### src/rtl/mul_pkg.sv
// Shared types and constants for the multiply operand-conditioning stage
// and the downstream multiply finish stage.
// Optional build macro: MUL_PREP_RANGE_CHK_EN adds a per-entry range_err flag.
package mul_pkg;

    localparam int XLEN  = 32;
    localparam int MAG_W = 10;
    localparam int RD_W  = 5;

    // M-extension multiply flavours, encoded as funct3[1:0]
    typedef enum logic [1:0] {
        MUL    = 2'b00,
        MULH   = 2'b01,
        MULHSU = 2'b10,
        MULHU  = 2'b11
    } mul_op_e;

    // Skid-buffer occupancy
    typedef enum logic [1:0] {
        ST_EMPTY = 2'b00,
        ST_ONE   = 2'b01,
        ST_TWO   = 2'b10
    } occ_e;

    // One conditioned request as seen by the finish stage
    typedef struct packed {
        logic             sign;
        logic             upper;
        logic [MAG_W-1:0] rs1_u;
        logic [MAG_W-1:0] rs2_u;
        logic [RD_W-1:0]  rd;
`ifdef MUL_PREP_RANGE_CHK_EN
        logic             range_err;
`endif
    } mul_ent_t;

    // Unsigned magnitude of an operand; two's-complement negation when the
    // operand is treated as signed and negative (0x80000000 maps to itself).
    function automatic logic [XLEN-1:0] cond_mag(input logic [XLEN-1:0] x,
                                                 input logic            is_signed);
        logic [XLEN-1:0] r;
        if (is_signed && x[XLEN-1]) begin
            r = ~x + {{(XLEN-1){1'b0}}, 1'b1};
        end else begin
            r = x;
        end
        return r;
    endfunction

endpackage

### src/rtl/mul_prep_cond.sv
// Purely combinational operand conditioning: funct3/rs1/rs2/rd -> mul_ent_t.
// Optional build macro: MUL_PREP_RANGE_CHK_EN fills the range_err field.
module mul_prep_cond
    import mul_pkg::*;
(
    input  logic [2:0]      funct3_i,
    input  logic [XLEN-1:0] rs1_i,
    input  logic [XLEN-1:0] rs2_i,
    input  logic [RD_W-1:0] rd_i,
    output logic            op_valid_o,
    output mul_ent_t        ent_o
);

    logic            rs1_signed_s;
    logic            rs2_signed_s;
    logic            neg1_s;
    logic            neg2_s;
    logic [XLEN-1:0] mag1_s;
    logic [XLEN-1:0] mag2_s;

    // Decode which operands are interpreted as signed for this flavour
    always_comb begin
        rs1_signed_s = 1'b0;
        rs2_signed_s = 1'b0;
        case (funct3_i)
            {1'b0, MUL},
            {1'b0, MULH}: begin
                rs1_signed_s = 1'b1;
                rs2_signed_s = 1'b1;
            end
            {1'b0, MULHSU}: begin
                rs1_signed_s = 1'b1;
                rs2_signed_s = 1'b0;
            end
            default: begin
                rs1_signed_s = 1'b0;
                rs2_signed_s = 1'b0;
            end
        endcase
    end

    assign neg1_s = rs1_signed_s & rs1_i[XLEN-1];
    assign neg2_s = rs2_signed_s & rs2_i[XLEN-1];
    assign mag1_s = cond_mag(rs1_i, rs1_signed_s);
    assign mag2_s = cond_mag(rs2_i, rs2_signed_s);

    // Non-multiply encodings (funct3[2]=1) are handshaken but never stored
    assign op_valid_o = ~funct3_i[2];

    // Assemble the entry; magnitude bits at or above MAG_W are dropped
    always_comb begin
        ent_o       = '0;
        ent_o.sign  = neg1_s ^ neg2_s;
        ent_o.upper = (funct3_i != 3'b000);
        ent_o.rs1_u = mag1_s[MAG_W-1:0];
        ent_o.rs2_u = mag2_s[MAG_W-1:0];
        ent_o.rd    = rd_i;
`ifdef MUL_PREP_RANGE_CHK_EN
        ent_o.range_err = (|mag1_s[XLEN-1:MAG_W]) | (|mag2_s[XLEN-1:MAG_W]);
`endif
    end

`ifndef MUL_PREP_RANGE_CHK_EN
    // High magnitude bits are intentionally discarded in this build
    logic unused_mag_hi_s;
    assign unused_mag_hi_s = ^{mag1_s[XLEN-1:MAG_W], mag2_s[XLEN-1:MAG_W]};
`endif

endmodule

### src/rtl/mul_prep.sv
// Multiply operand-conditioning stage with a 2-entry skid buffer in front of
// the multiply finish stage. IN_READY is a pure register output.
// Optional build macro: MUL_PREP_RANGE_CHK_EN adds the RANGE_ERR output.
// XLEN/MAG_W/RD_W must match the mul_pkg constants (the entry type is shared).
module mul_prep #(
    parameter int XLEN  = mul_pkg::XLEN,
    parameter int MAG_W = mul_pkg::MAG_W,
    parameter int RD_W  = mul_pkg::RD_W
) (
    input  logic             CLK,
    input  logic             RST,
    input  logic             FLUSH,
    input  logic             IN_VALID,
    output logic             IN_READY,
    input  logic [2:0]       IN_FUNCT3,
    input  logic [XLEN-1:0]  IN_RS1,
    input  logic [XLEN-1:0]  IN_RS2,
    input  logic [RD_W-1:0]  IN_RD,
    input  logic             OUT_READY,
    output logic             OUT_VALID,
    output logic             EN,
    output logic             SIGN,
    output logic             UPPER,
    output logic [MAG_W-1:0] RS1_U_END,
    output logic [MAG_W-1:0] RS2_U_END,
    output logic [RD_W-1:0]  OUT_RD
`ifdef MUL_PREP_RANGE_CHK_EN
    ,
    output logic             RANGE_ERR
`endif
);

    import mul_pkg::*;

    occ_e     state_q, state_d;
    mul_ent_t head_q,  head_d;
    mul_ent_t skid_q,  skid_d;
    logic     in_ready_q, in_ready_d;

    logic     op_valid_s;
    mul_ent_t cond_ent_s;
    logic     accept_s;
    logic     wr_s;
    logic     pop_s;
    logic     out_valid_s;

    mul_prep_cond u_cond (
        .funct3_i   (IN_FUNCT3),
        .rs1_i      (IN_RS1),
        .rs2_i      (IN_RS2),
        .rd_i       (IN_RD),
        .op_valid_o (op_valid_s),
        .ent_o      (cond_ent_s)
    );

    assign out_valid_s = (state_q != ST_EMPTY);
    assign accept_s    = IN_VALID & in_ready_q;
    assign wr_s        = accept_s & op_valid_s;
    assign pop_s       = out_valid_s & OUT_READY;

    // Occupancy next-state and entry movement; FLUSH overrides everything
    always_comb begin
        state_d = state_q;
        head_d  = head_q;
        skid_d  = skid_q;
        if (FLUSH) begin
            state_d = ST_EMPTY;
            head_d  = '0;
            skid_d  = '0;
        end else begin
            case (state_q)
                ST_EMPTY: begin
                    if (wr_s) begin
                        head_d  = cond_ent_s;
                        state_d = ST_ONE;
                    end else begin
                        state_d = ST_EMPTY;
                    end
                end
                ST_ONE: begin
                    if (wr_s && !pop_s) begin
                        skid_d  = cond_ent_s;
                        state_d = ST_TWO;
                    end else if (wr_s && pop_s) begin
                        head_d  = cond_ent_s;
                        state_d = ST_ONE;
                    end else if (pop_s) begin
                        head_d  = '0;
                        state_d = ST_EMPTY;
                    end else begin
                        state_d = ST_ONE;
                    end
                end
                ST_TWO: begin
                    // IN_READY is low here, so only a pop can happen
                    if (pop_s) begin
                        head_d  = skid_q;
                        skid_d  = '0;
                        state_d = ST_ONE;
                    end else begin
                        state_d = ST_TWO;
                    end
                end
                default: begin
                    state_d = ST_EMPTY;
                    head_d  = '0;
                    skid_d  = '0;
                end
            endcase
        end
        in_ready_d = (state_d != ST_TWO);
    end

    // State, entry storage and registered ready; async clear on RST
    always_ff @(posedge CLK or posedge RST) begin
        if (RST) begin
            state_q    <= ST_EMPTY;
            head_q     <= '0;
            skid_q     <= '0;
            in_ready_q <= 1'b0;
        end else begin
            state_q    <= state_d;
            head_q     <= head_d;
            skid_q     <= skid_d;
            in_ready_q <= in_ready_d;
        end
    end

    assign IN_READY  = in_ready_q;
    assign OUT_VALID = out_valid_s;
    assign EN        = out_valid_s;
    assign SIGN      = head_q.sign;
    assign UPPER     = head_q.upper;
    assign RS1_U_END = head_q.rs1_u;
    assign RS2_U_END = head_q.rs2_u;
    assign OUT_RD    = head_q.rd;
`ifdef MUL_PREP_RANGE_CHK_EN
    assign RANGE_ERR = head_q.range_err;
`endif

endmodule

### config.mk
export PLATFORM = asap7
export DESIGN_NAME = mul_prep
export DESIGN_NICKNAME = d
export VERILOG_FILES = /design/src/rtl/mul_pkg.sv /design/src/rtl/mul_prep_cond.sv /design/src/rtl/mul_prep.sv
export SDC_FILE = /design/constraint.sdc
export NUM_CORES = 1
export LEC_CHECK = 0
export ABC_AREA = 1
export BUFFER_PORTS_ARGS = -buffer_cell BUFx2_ASAP7_75t_R
export CAP_MARGIN = 10
export CORE_MARGIN = 0.5
export CORE_UTILIZATION = 40
export CORNER = TC
export DETAILED_ROUTE_END_ITERATION = 8
export HOLD_SLACK_MARGIN = 2.0
export SLEW_MARGIN = 15
export SYNTH_ARGS = -nofsm -noshare
export SYNTH_HDL_FRONTEND = slang
export SYNTH_HIERARCHICAL = 1
export SYNTH_MINIMUM_KEEP_SIZE = 0
export SYNTH_SLANG_ARGS = --single-unit
### constraint.sdc
# times in ps, capacitances in fF
create_clock -name CLK -period 230 [get_ports CLK]
set_input_delay 23 -clock CLK [delete_from_list [all_inputs] [get_ports CLK]]
set_output_delay 23 -clock CLK [all_outputs]
set_load 1 [all_outputs]
==> reports/metrics.cfg, run 1 <==
[power]
switching_share_pct = 37.16
ir_drop_mv = 2.648
seqPwrFrac_pct = 27.8
p_int_mw = 0.5046
powerDensity_mw_per_mm2 = 8535
p_sw_mw = 0.2984
power_frac_clock_pct = 34.7
cellLeakagePower_nw = 72.18
combPwrFrac_pct = 37.5

[finish]
seq_area_um2 = 21.61
drive_above_1_share_pct = 28.06
syn_to_final_growth_pct = 21.36
multi_input_area_um2 = 47.75
diodes = 0
nFillCells = 992
fin_nets = 792

[yosys]
netlist_instances = 571
ys_seq_elements = 57
syn_area_per_cell_um2 = 0.1358
synth_area_leaders = DFFASRHQNx1 (28%), NAND3x1 (18%), OAI21x1 (14%)
synth_area_um2 = 77.54
postSynth.asyncResetShare_pct = 100.0
ys.flop_type = DFFASRHQNx1
yosysTopAreaCellShare_pct = 27.87
yosysTopAreaCell = DFFASRHQNx1
ys_seq_area_share_pct = 27.87
synth.distinct_cells = 34
yosys_warnings = 33

[floorplanning]
core.rowCount = 51
fp.dieW_um = 14.92
initial_core_util_pct = 40.57
die-area_um2 = 222.7
core_um2 = 191.1
pin_count = 107
die_h_um = 14.92

[critical_path]
worst_setup_path_start_kind = register
critPathMaxStageDelay_ps = 62
cp_slowest_cell = DFFASRHQNx1
crit_buf_inv = 3
path_class = reg -> reg
required_ps = 286
critical_path_peak_fanout = 32
crit_arrival_ps = 302
crit_chain = BUFx6f -> BUFx3 -> BUFx12f -> NAND3x1 -> NAND2x1 -> AOI21x1 -> OAI21x1
cp_top_family = buffers and inverters
endpoint_kind = register

[clock_network]
clock_sinks = 57
clk_latency_ps = 62
cts_tree = built
cts_max_level = 3
cts_root_buf = BUFx4
cts_buffers = 9
clk_pin_slew_ps = 20
cts_buffer_depth = 2

[placement]
hpwl_um = 1180
io_buffers = 64
gp_congestion = 0.5405
place_ws_ps = -14.50

[global_route]
grt_first_pass_wirelength_um = 2591
first_global_vias = 5239
grt_max_degree = 33
track_usage_pct = 9.059
grt_overflow = 0

[timing]
clock.fmax_mhz = 4069
finalSetupTns_ps = -358.9
finClkSkew_ps = 3.333
post-route-period-util_pct = 106.8
holdWs_ps = 6.131
finalHoldViolCount = 0
min_period_ps = 245.7
tightest_slew_ps = 95.20
rsz0062_at_grt = yes
setup_slack_ps = -15.74
slew_viol_final = 0
setup_viol = 47
maxSlewHeadroom_pct = 70.25

[routing]
drc = 0
viasPerCell = 6.568
wire_per_inst_um = 1.929
wl_m2_um = 640
wl_m3_um = 806
num_vias = 5399
first_iter_violations = 70
first_pass_iters = 4
route.m4.wl_um = 98
ant_nets = 0
wl_um = 1586

[run_status]
violations = setup timing
status = finished with violations

[worst_hold_path]
hold_path_class = in -> reg

[job]
cap_violations = 0

==> cells in the mapped netlist (13+ instances only) <==
cell type and number:
AND3x1 27, AND4x1 27, AOI21x1 33, BUFx2 30
BUFx3 16, DFFASRHQNx1 57, INVx1 70, NAND2x1 48
NAND2x2 25, NAND3x1 86, NOR2x1 13, OAI21x1 92
==> layout make-up <==
type                            instances  share of cell area, %
Sequential cell                        57                  22.96
Tap cell                              102                  3.161
Multi-Input combinational cell        379                  50.74
Inverter                               78                  3.889
Clock buffer                           16                  2.231
Tie cell                               57                  2.650
Timing Repair Buffer                  133                  14.36
==> cells by family (layout without fill, tap and decap cells) <==
logic type             count (synthesis)  count (layout)  share of synthesized area, %
flip-flops                            57              57                         27.87
buffers and inverters                134             227                         11.17
XOR/XNOR                              18              18                         3.892
AO/OA/AOI/OAI                        127             127                         19.22
AND/OR/NAND/NOR                      234             234                         37.80
other                                  1              57                       0.05641
==> flip-flops by register name, indices dropped and copies added, names as in the netlist <==
signal	count
state_q	2
RS1_U_END	10
SIGN	1
RS2_U_END	10
skid_q	27
UPPER	1
IN_READY	1
OUT_RD	5
==> worst register-to-register path, stage delays in order (launching register included) <==
cell	delay [ps]
DFFASRHQNx1	62
BUFx6f	26
BUFx3	22
BUFx12f	22
NAND3x1	65
NAND2x1	15
AOI21x1	17
OAI21x1	11
==> what timing repair did <==
action | in CTS | in global routing
hold buffers | 5 | 0
resized for setup | 4 | 11
endpoints found under the hold margin | 18 | 0
endpoints found under the setup margin | 55 | 56
setup buffers | 2 | 1
pin swaps | 0 | 2
==> path summary, 6_finish.rpt <==
kind / start / end / depth (start not counted) / slack, ps
setup / recovery: state_q[0]$_DFF_PP0_ / RS1_U_END[3]$_DFFE_PP0P_ / 7 / -16
hold / removal: IN_RD[4] / OUT_RD[4]$_DFFE_PP0P_ / 4 / 6
setup reg to reg: state_q[0]$_DFF_PP0_ / RS1_U_END[3]$_DFFE_PP0P_ / 7 / -16
hold reg to reg: RS1_U_END[9]$_DFFE_PP0P_ / RS1_U_END[9]$_DFFE_PP0P_ / 3 / 65
max in group asynchronous: RST / state_q[1]$_DFF_PP0_ / 5 / 140
min in group asynchronous: RST / OUT_RD[4]$_DFFE_PP0P_ / 4 / 8
==> layer usage <==
metal  vias up  global-route usage (%)  share of wire, %
M7           -                       0                 0
M6           0                       0                 0
M5           0                   2.573               2.6
M4          46                   2.056               6.2
M3         223                   18.35                51
M2        3037                   21.07                40
M1        2093                       -                 -
==> layout by cell type (no fill, tap or decap), types with 26 or more instances in the layout <==
master,n
OAI21x1,92
NAND3x1,82
INVx1,69
BUFx2,68
DFFASRHQNx1,57
TIEHIx1,57
NAND2x1,48
AOI21x1,33
BUFx3,31
AND4x1,27
AND3x1,27
BUFx6f,26
==> power by group through the flow <==
stage	clock network [mW]	logic (mW)	registers [mW]
6_report	0.279	0.301	0.223
5_1_grt	0.292	0.316	0.224
4_1_cts	0.283	0.298	0.224
3_5_place_dp	0	0.293	0.229
3_3_place_gp	0	0.290	0.229
2_1_floorplan	0	0.223	0.228
==> through the flow <==
stage	area [µm²]	instances	power, mW	utilization [%]
floorplan	80.71	627	0.4518	-
global placement	90.24	798	0.5194	47.22
detailed placement	90.24	798	0.5223	47.22
CTS	93.05	821	0.8043	48.69
global route	94.10	822	0.8320	49.24
finish	94.10	822	0.8031	49.24
Power figures use the tool's default switching activity.
==> inputs of run 2 (changes only) <==
CTS_BUF_LIST = BUFx8_ASAP7_75t_R   (was default)
==> reports/metrics.cfg, run 2 (synthesized netlist as in run 1, its figures left out) <==
[run_status]
violations = setup timing  ; unchanged
status = finished with violations  ; unchanged

[timing]
setup_viol = 47  ; unchanged
maxSlewHeadroom_pct = 69.59  ; was 70.25%
finalHoldViolCount = 0  ; unchanged
min_period_ps = 246.2  ; was 245.7 ps
tightest_slew_ps = 97.31  ; was 95.20 ps
finClkSkew_ps = 2.325  ; was 3.333 ps
slew_viol_final = 0  ; unchanged
rsz0062_at_grt = yes  ; unchanged
post-route-period-util_pct = 107.1  ; was 106.8%
setup_slack_ps = -16.23  ; was -15.74 ps
holdWs_ps = 14.73  ; was 6.131 ps
clock.fmax_mhz = 4061  ; was 4069 MHz

[routing]
viasPerCell = 6.587  ; was 6.568
drc = 0  ; unchanged
ant_nets = 0  ; unchanged
first_iter_violations = 72  ; was 70
wire_per_inst_um = 1.933  ; was 1.929 µm
wl_m2_um = 640  ; unchanged
wl_um = 1585  ; was 1586 µm
route.m4.wl_um = 100  ; was 98 µm
num_vias = 5401  ; was 5399
wl_m3_um = 799  ; was 806 µm
first_pass_iters = 3  ; was 4

[power]
power_frac_clock_pct = 37.0  ; was 34.7%
cellLeakagePower_nw = 73.69  ; was 72.18 nW
p_int_mw = 0.5328  ; was 0.5046 mW
p_sw_mw = 0.3050  ; was 0.2984 mW
switching_share_pct = 36.40  ; was 37.16%
seqPwrFrac_pct = 26.8  ; was 27.8%
ir_drop_mv = 3.053  ; was 2.648 mV
powerDensity_mw_per_mm2 = 8830  ; was 8535 mW/mm²
combPwrFrac_pct = 36.2  ; was 37.5%

[finish]
largest_register = skid_q  ; unchanged
syn_to_final_growth_pct = 22.40  ; was 21.36%
diodes = 0  ; unchanged
nFillCells = 989  ; was 992
post-route-util_pct = 49.66  ; was 49.24%
fin_nets = 790  ; was 792
fin_area_um2 = 94.90  ; was 94.10 µm²
multi_input_area_um2 = 47.88  ; was 47.75 µm²
drive_above_1_share_pct = 27.86  ; was 28.06%
final_common_cell = OAI21x1  ; unchanged
layout_common_cells = OAI21x1 (92), NAND3x1 (81), INVx1 (70)  ; was OAI21x1 (92), NAND3x1 (82), INVx1 (69)
seq_area_um2 = 21.61  ; unchanged
largest_register_ffs = 27  ; unchanged

[critical_path]
crit_chain = BUFx6f -> BUFx3 -> BUFx12f -> NAND3x1 -> NAND2x1 -> AOI21x1 -> OAI21x1  ; unchanged
critical_path_peak_fanout = 32  ; unchanged
crit_arrival_ps = 293  ; was 302 ps
endpoint_kind = register  ; unchanged
cp_slowest_cell = DFFASRHQNx1  ; unchanged
worst_setup_path_start_kind = register  ; unchanged
reg2regPathDepth = 7  ; unchanged
r2r-start = state_q[0]$_DFF_PP0_  ; unchanged
r2r_slack_ps = -16  ; about the same
path_class = reg -> reg  ; unchanged
required_ps = 277  ; was 286 ps
crit_buf_inv = 3  ; unchanged
r2r_end = RS1_U_END[3]$_DFFE_PP0P_  ; unchanged
cp_top_family = buffers and inverters  ; unchanged
critPathMaxStageDelay_ps = 60  ; was 62 ps

[clock_network]
clk_latency_ps = 53  ; was 62 ps
clock_sinks = 57  ; unchanged
clk_pin_slew_ps = 14  ; was 20 ps
cts_tree = built  ; unchanged
cts_root_buf = BUFx8  ; was BUFx4
cts_buffers = 9  ; unchanged
cts_buffer_depth = 2  ; unchanged
cts_max_level = 3  ; unchanged

[worst_hold_path]
min-delay-start = IN_RD[0]  ; was IN_RD[4]
holdPathStages = 4  ; unchanged
hold_path_class = in -> reg  ; unchanged
hold-path-endpoint = OUT_RD[0]$_DFFE_PP0P_  ; was OUT_RD[4]$_DFFE_PP0P_

[placement]
hpwl_um = 1180  ; unchanged
gp_congestion = 0.5405  ; unchanged
place_area_um2 = 90.24  ; unchanged
place_ws_ps = -14.50  ; unchanged
io_buffers = 64  ; unchanged

[global_route]
grt_overflow = 0  ; unchanged
grt_max_degree = 33  ; unchanged
track_usage_pct = 9.075  ; was 9.059%
first_global_vias = 5258  ; was 5239
grt_first_pass_wirelength_um = 2592  ; was 2591 µm

[job]
cap_violations = 0  ; unchanged

[floorplanning]
die-area_um2 = 222.7  ; unchanged
die_h_um = 14.92  ; unchanged
core_um2 = 191.1  ; unchanged
core.rowCount = 51  ; unchanged
initial_core_util_pct = 40.57  ; unchanged
pin_count = 107  ; unchanged
fp.dieW_um = 14.92  ; unchanged

run 2: cell count changes in the layout (fill, tap and decap cells not counted):
cell | before | now
BUFx2 | 68 | 66
INVx1 | 69 | 70
BUFx10 | 4 | 3
BUFx8 | 4 | 13
BUFx4f | 2 | 3
NAND3x2 | 6 | 7
BUFx6f | 26 | 23
BUFx3 | 31 | 28
BUFx12f | 4 | 7
NAND3x1 | 82 | 81
INVx2 | 4 | 6
BUFx4 | 9 | 0
run 2: repair_timing:
| action | 4_1_cts | 5_1_grt |
|---|---|---|
| resized for setup | 7 | 16 |
| gates cloned | 1 | 0 |
| setup endpoints to repair | 53 | 56 |
| hold buffers | 2 | 0 |
| hold endpoints to repair | 15 | 0 |
| setup buffers | 2 | 1 |
run 2: worst max-delay path by stage:
stage | startpoint | to | slack [ps] | cells after the start
2_1_floorplan | state_q[0]$_DFF_PP0_ | skid_q[10]$_DFFE_PP0P_ | -18 | 7
3_3_place_gp | IN_RS1[1] | skid_q[23]$_DFFE_PP0P_ | -14 | 8
3_5_place_dp | IN_RS1[1] | skid_q[22]$_DFFE_PP0P_ | -15 | 8
4_1_cts | state_q[0]$_DFF_PP0_ | OUT_RD[4]$_DFFE_PP0P_ | -7 | 7
5_1_grt | state_q[0]$_DFF_PP0_ | RS1_U_END[2]$_DFFE_PP0P_ | -20 | 7
6_report | state_q[0]$_DFF_PP0_ | RS1_U_END[3]$_DFFE_PP0P_ | -16 | 7
run 2: power groups by stage:
stage               sequential, mW  clock [mW]  combinational, mW
floorplan                    0.228           0              0.223
global placement             0.229           0              0.290
detailed placement           0.229           0              0.293
CTS                          0.225       0.314              0.298
global route                 0.226       0.323              0.319
finish                       0.225       0.310              0.303
run 2: through the flow:
| step | power, mW | cells | TNS (ps) |
|---|---|---|---|
| after CTS | 0.8370 | 819 | -210.2 |
| after floorplan | 0.4518 | 627 | -485.6 |
| after global placement | 0.5194 | 798 | -270.7 |
| final | 0.8380 | 820 | -291.5 |
| after detailed placement | 0.5223 | 798 | -407.7 |
| after global routing | 0.8676 | 820 | -730.7 |
run 2: area by class of cell:
class                   instances  area share, %
multi-input cells             379          50.45
flip-flops and latches         57          22.77
repair buffers                131          14.60
inverters                      78          3.856
well taps                     102          3.134
tie cells                      57          2.627
clock buffers                  13          2.397
clock inverters                 3         0.1690
run 2: metal layers:
layer | vias to the layer above | track usage [%] | part of all wire, %
M1 | 2089 | - | -
M2 | 3026 | 21.05 | 40
M3 | 240 | 18.35 | 50
M4 | 46 | 1.793 | 6.3
M5 | 0 | 2.957 | 2.8
M6 | 0 | 0 | 0
M7 | - | 0 | 0
run 2: worst register-to-register path: cells and delay by family (launching register included):
| family | cells | stage delay [ps] |
|---|---|---|
| AOI/OAI and AO/OA | 2 | 28 |
| DFF | 1 | 60 |
| buffers and inverters | 3 | 70 |
| and+or+nand+nor | 2 | 82 |
==> inputs of run 3 (changes only) <==
CORE_UTILIZATION = 45   (was 40)
PLACE_DENSITY = 0.7   (was default)
==> reports/metrics.cfg, run 3 (synthesized netlist as in run 1, its figures left out) <==
[power]
power_frac_clock_pct = 34.5  ; was 37.0%
p_sw_mw = 0.3127  ; was 0.3050 mW
finalPower_mw = 0.8090  ; was 0.8380 mW
combPwrFrac_pct = 37.8  ; was 36.2%
powerDensity_mw_per_mm2 = 8551  ; was 8830 mW/mm²
switching_share_pct = 38.65  ; was 36.40%
p_int_mw = 0.4962  ; was 0.5328 mW
ir_drop_mv = 2.950  ; was 3.053 mV
cellLeakagePower_nw = 75.11  ; was 73.69 nW
seqPwrFrac_pct = 27.8  ; was 26.8%

[routing]
first_pass_iters = 4  ; was 3
first_iter_violations = 67  ; was 72
wire_per_inst_um = 1.951  ; was 1.933 µm
viasPerCell = 6.752  ; was 6.587
wl_m3_um = 847  ; was 799 µm
drc = 0  ; unchanged
wl_um = 1604  ; was 1585 µm
num_vias = 5550  ; was 5401
ant_nets = 0  ; unchanged
wl_m2_um = 588  ; was 640 µm
route.m4.wl_um = 122  ; was 100 µm

[floorplanning]
core.rowCount = 48  ; was 51
fp.dieW_um = 14.13  ; was 14.92 µm
core_um2 = 169.4  ; was 191.1 µm²
pin_count = 107  ; unchanged
die_h_um = 14.13  ; was 14.92 µm
initial_core_util_pct = 45.78  ; was 40.57%
die-area_um2 = 199.5  ; was 222.7 µm²

[placement]
place_area_um2 = 88.81  ; was 90.24 µm²
hpwl_um = 1105  ; was 1180 µm
io_buffers = 64  ; unchanged
dp_cells = 781  ; was 798
gp_congestion = 0.5448  ; was 0.5405
place_ws_ps = -17.34  ; was -14.50 ps

[timing]
slew_viol_final = 0  ; unchanged
setup_slack_ps = -12.53  ; was -16.23 ps
clock.fmax_mhz = 4123  ; was 4061 MHz
rsz0062_at_grt = yes  ; unchanged
min_period_ps = 242.5  ; was 246.2 ps
maxSlewHeadroom_pct = 74.07  ; was 69.59%
setup_viol = 56  ; was 47
finalHoldViolCount = 0  ; unchanged
post-route-period-util_pct = 105.4  ; was 107.1%
tightest_slew_ps = 82.97  ; was 97.31 ps
finClkSkew_ps = 2.794  ; was 2.325 ps

[critical_path]
reg2regPathDepth = 7  ; unchanged
critical_path_peak_fanout = 12  ; was 32
path_class = reg -> reg  ; unchanged
endpoint_kind = register  ; unchanged
r2r-start = state_q[1]$_DFF_PP0_  ; was state_q[0]$_DFF_PP0_
worst_setup_path_start_kind = register  ; unchanged
r2r_end = skid_q[4]$_DFFE_PP0P_  ; was RS1_U_END[3]$_DFFE_PP0P_
required_ps = 265  ; was 277 ps
crit_arrival_ps = 278  ; was 293 ps
r2r_slack_ps = -13  ; was -16 ps

[job]
cap_violations = 0  ; unchanged

[finish]
layout_common_cells = OAI21x1 (92), NAND3x1 (86), INVx1 (69)  ; was OAI21x1 (92), NAND3x1 (81), INVx1 (70)
drive_above_1_share_pct = 28.24  ; was 27.86%
post-route-util_pct = 55.86  ; was 49.66%
fin_cells = 822  ; was 820
fin_nets = 798  ; was 790
diodes = 0  ; unchanged
fin_area_um2 = 94.61  ; was 94.90 µm²
final_common_cell = OAI21x1  ; unchanged
multi_input_area_um2 = 47.28  ; was 47.88 µm²
seq_area_um2 = 21.61  ; unchanged
largest_register = skid_q  ; unchanged
nFillCells = 842  ; was 989
largest_register_ffs = 27  ; unchanged
syn_to_final_growth_pct = 22.02  ; was 22.40%

[run_status]
status = finished with violations  ; unchanged
violations = setup timing  ; unchanged

[global_route]
first_global_vias = 5320  ; was 5258
grt_overflow = 0  ; unchanged
track_usage_pct = 10.12  ; was 9.075%
grt_max_degree = 64  ; was 33
grt_first_pass_wirelength_um = 2545  ; was 2592 µm

[clock_network]
clk_pin_slew_ps = 15  ; was 14 ps
cts_buffers = 9  ; unchanged
clk_latency_ps = 53  ; about the same
cts_max_level = 3  ; unchanged
clock_sinks = 57  ; unchanged
cts_buffer_depth = 2  ; unchanged
cts_root_buf = BUFx8  ; unchanged
cts_tree = built  ; unchanged

[worst_hold_path]
holdPathStages = 4  ; unchanged
min-delay-start = IN_RD[0]  ; unchanged
hold-path-endpoint = OUT_RD[0]$_DFFE_PP0P_  ; unchanged
hold_path_class = in -> reg  ; unchanged

[run 3: cell count changes in the layout (fill, tap and decap cells not counted), sizes merged]
cell	before	now
BUF	144	149
INV	81	84
[run 3: timing repair]
item                                    CTS  global route
gates resized for setup                  20            14
endpoints found under the setup margin   54            55
pin swaps                                 2            16
endpoints found under the hold margin    16             0
cloned                                    4             2
hold buffers                              2             0
setup buffers                             5            13
[run 3: layout make-up]
type,instances,share of cell area (%)
clock inverters,6,0.4161
clock buffers,10,1.849
inverters,78,4.022
multi-input cells,379,49.98
tie cells,57,2.635
repair buffers,139,15.30
flip-flops and latches,57,22.84
well taps,96,2.959
[run 3: how the worst max path moves through the flow]
stage / startpoint / end / slack, ps / cells after the start
detailed placement: state_q[1]$_DFF_PP0_ / skid_q[18]$_DFFE_PP0P_ / -17 / 7
finish: state_q[1]$_DFF_PP0_ / skid_q[4]$_DFFE_PP0P_ / -13 / 7
global placement: IN_RS1[1] / skid_q[22]$_DFFE_PP0P_ / -14 / 8
global route: state_q[0]$_DFF_PP0_ / skid_q[17]$_DFFE_PP0P_ / -20 / 7
floorplan: state_q[0]$_DFF_PP0_ / skid_q[10]$_DFFE_PP0P_ / -18 / 7
CTS: state_q[0]$_DFF_PP0_ / skid_q[10]$_DFFE_PP0P_ / -10 / 6
[run 3: power groups by stage]
stage	Sequential, mW	Combinational, mW	Clock (mW)
3_3_place_gp	0.229	0.284	0
5_1_grt	0.225	0.320	0.291
3_5_place_dp	0.229	0.288	0
2_1_floorplan	0.228	0.223	0
6_report	0.225	0.305	0.279
4_1_cts	0.225	0.296	0.281
[run 3: routing by layer]
layer,share of wire [%],GRT usage (%)
M2,37,22.92
M7,0,0
M3,53,21.14
M6,0,0
M5,2.9,3.142
M4,7.6,1.944
[run 3: metrics by stage]
| stage | hold slack, ps | setup TNS [ps] |
|---|---|---|
| 5_1_grt | 13.36 | -880.3 |
| 3_3_place_gp | 43.24 | -460.3 |
| 6_report | 14.71 | -439.3 |
| 2_1_floorplan | 43.77 | -485.6 |
| 4_1_cts | 12.66 | -315.3 |
| 3_5_place_dp | 43.91 | -599.3 |
[run 3: critical path: stages (launching register included)]
cell	delay [ps]
DFFASRHQNx1	60
BUFx6f	27
NAND2x2	18
NAND2x2	14
AOI21x1	33
BUFx6f	35
OAI21x1	17
NAND2x2	13
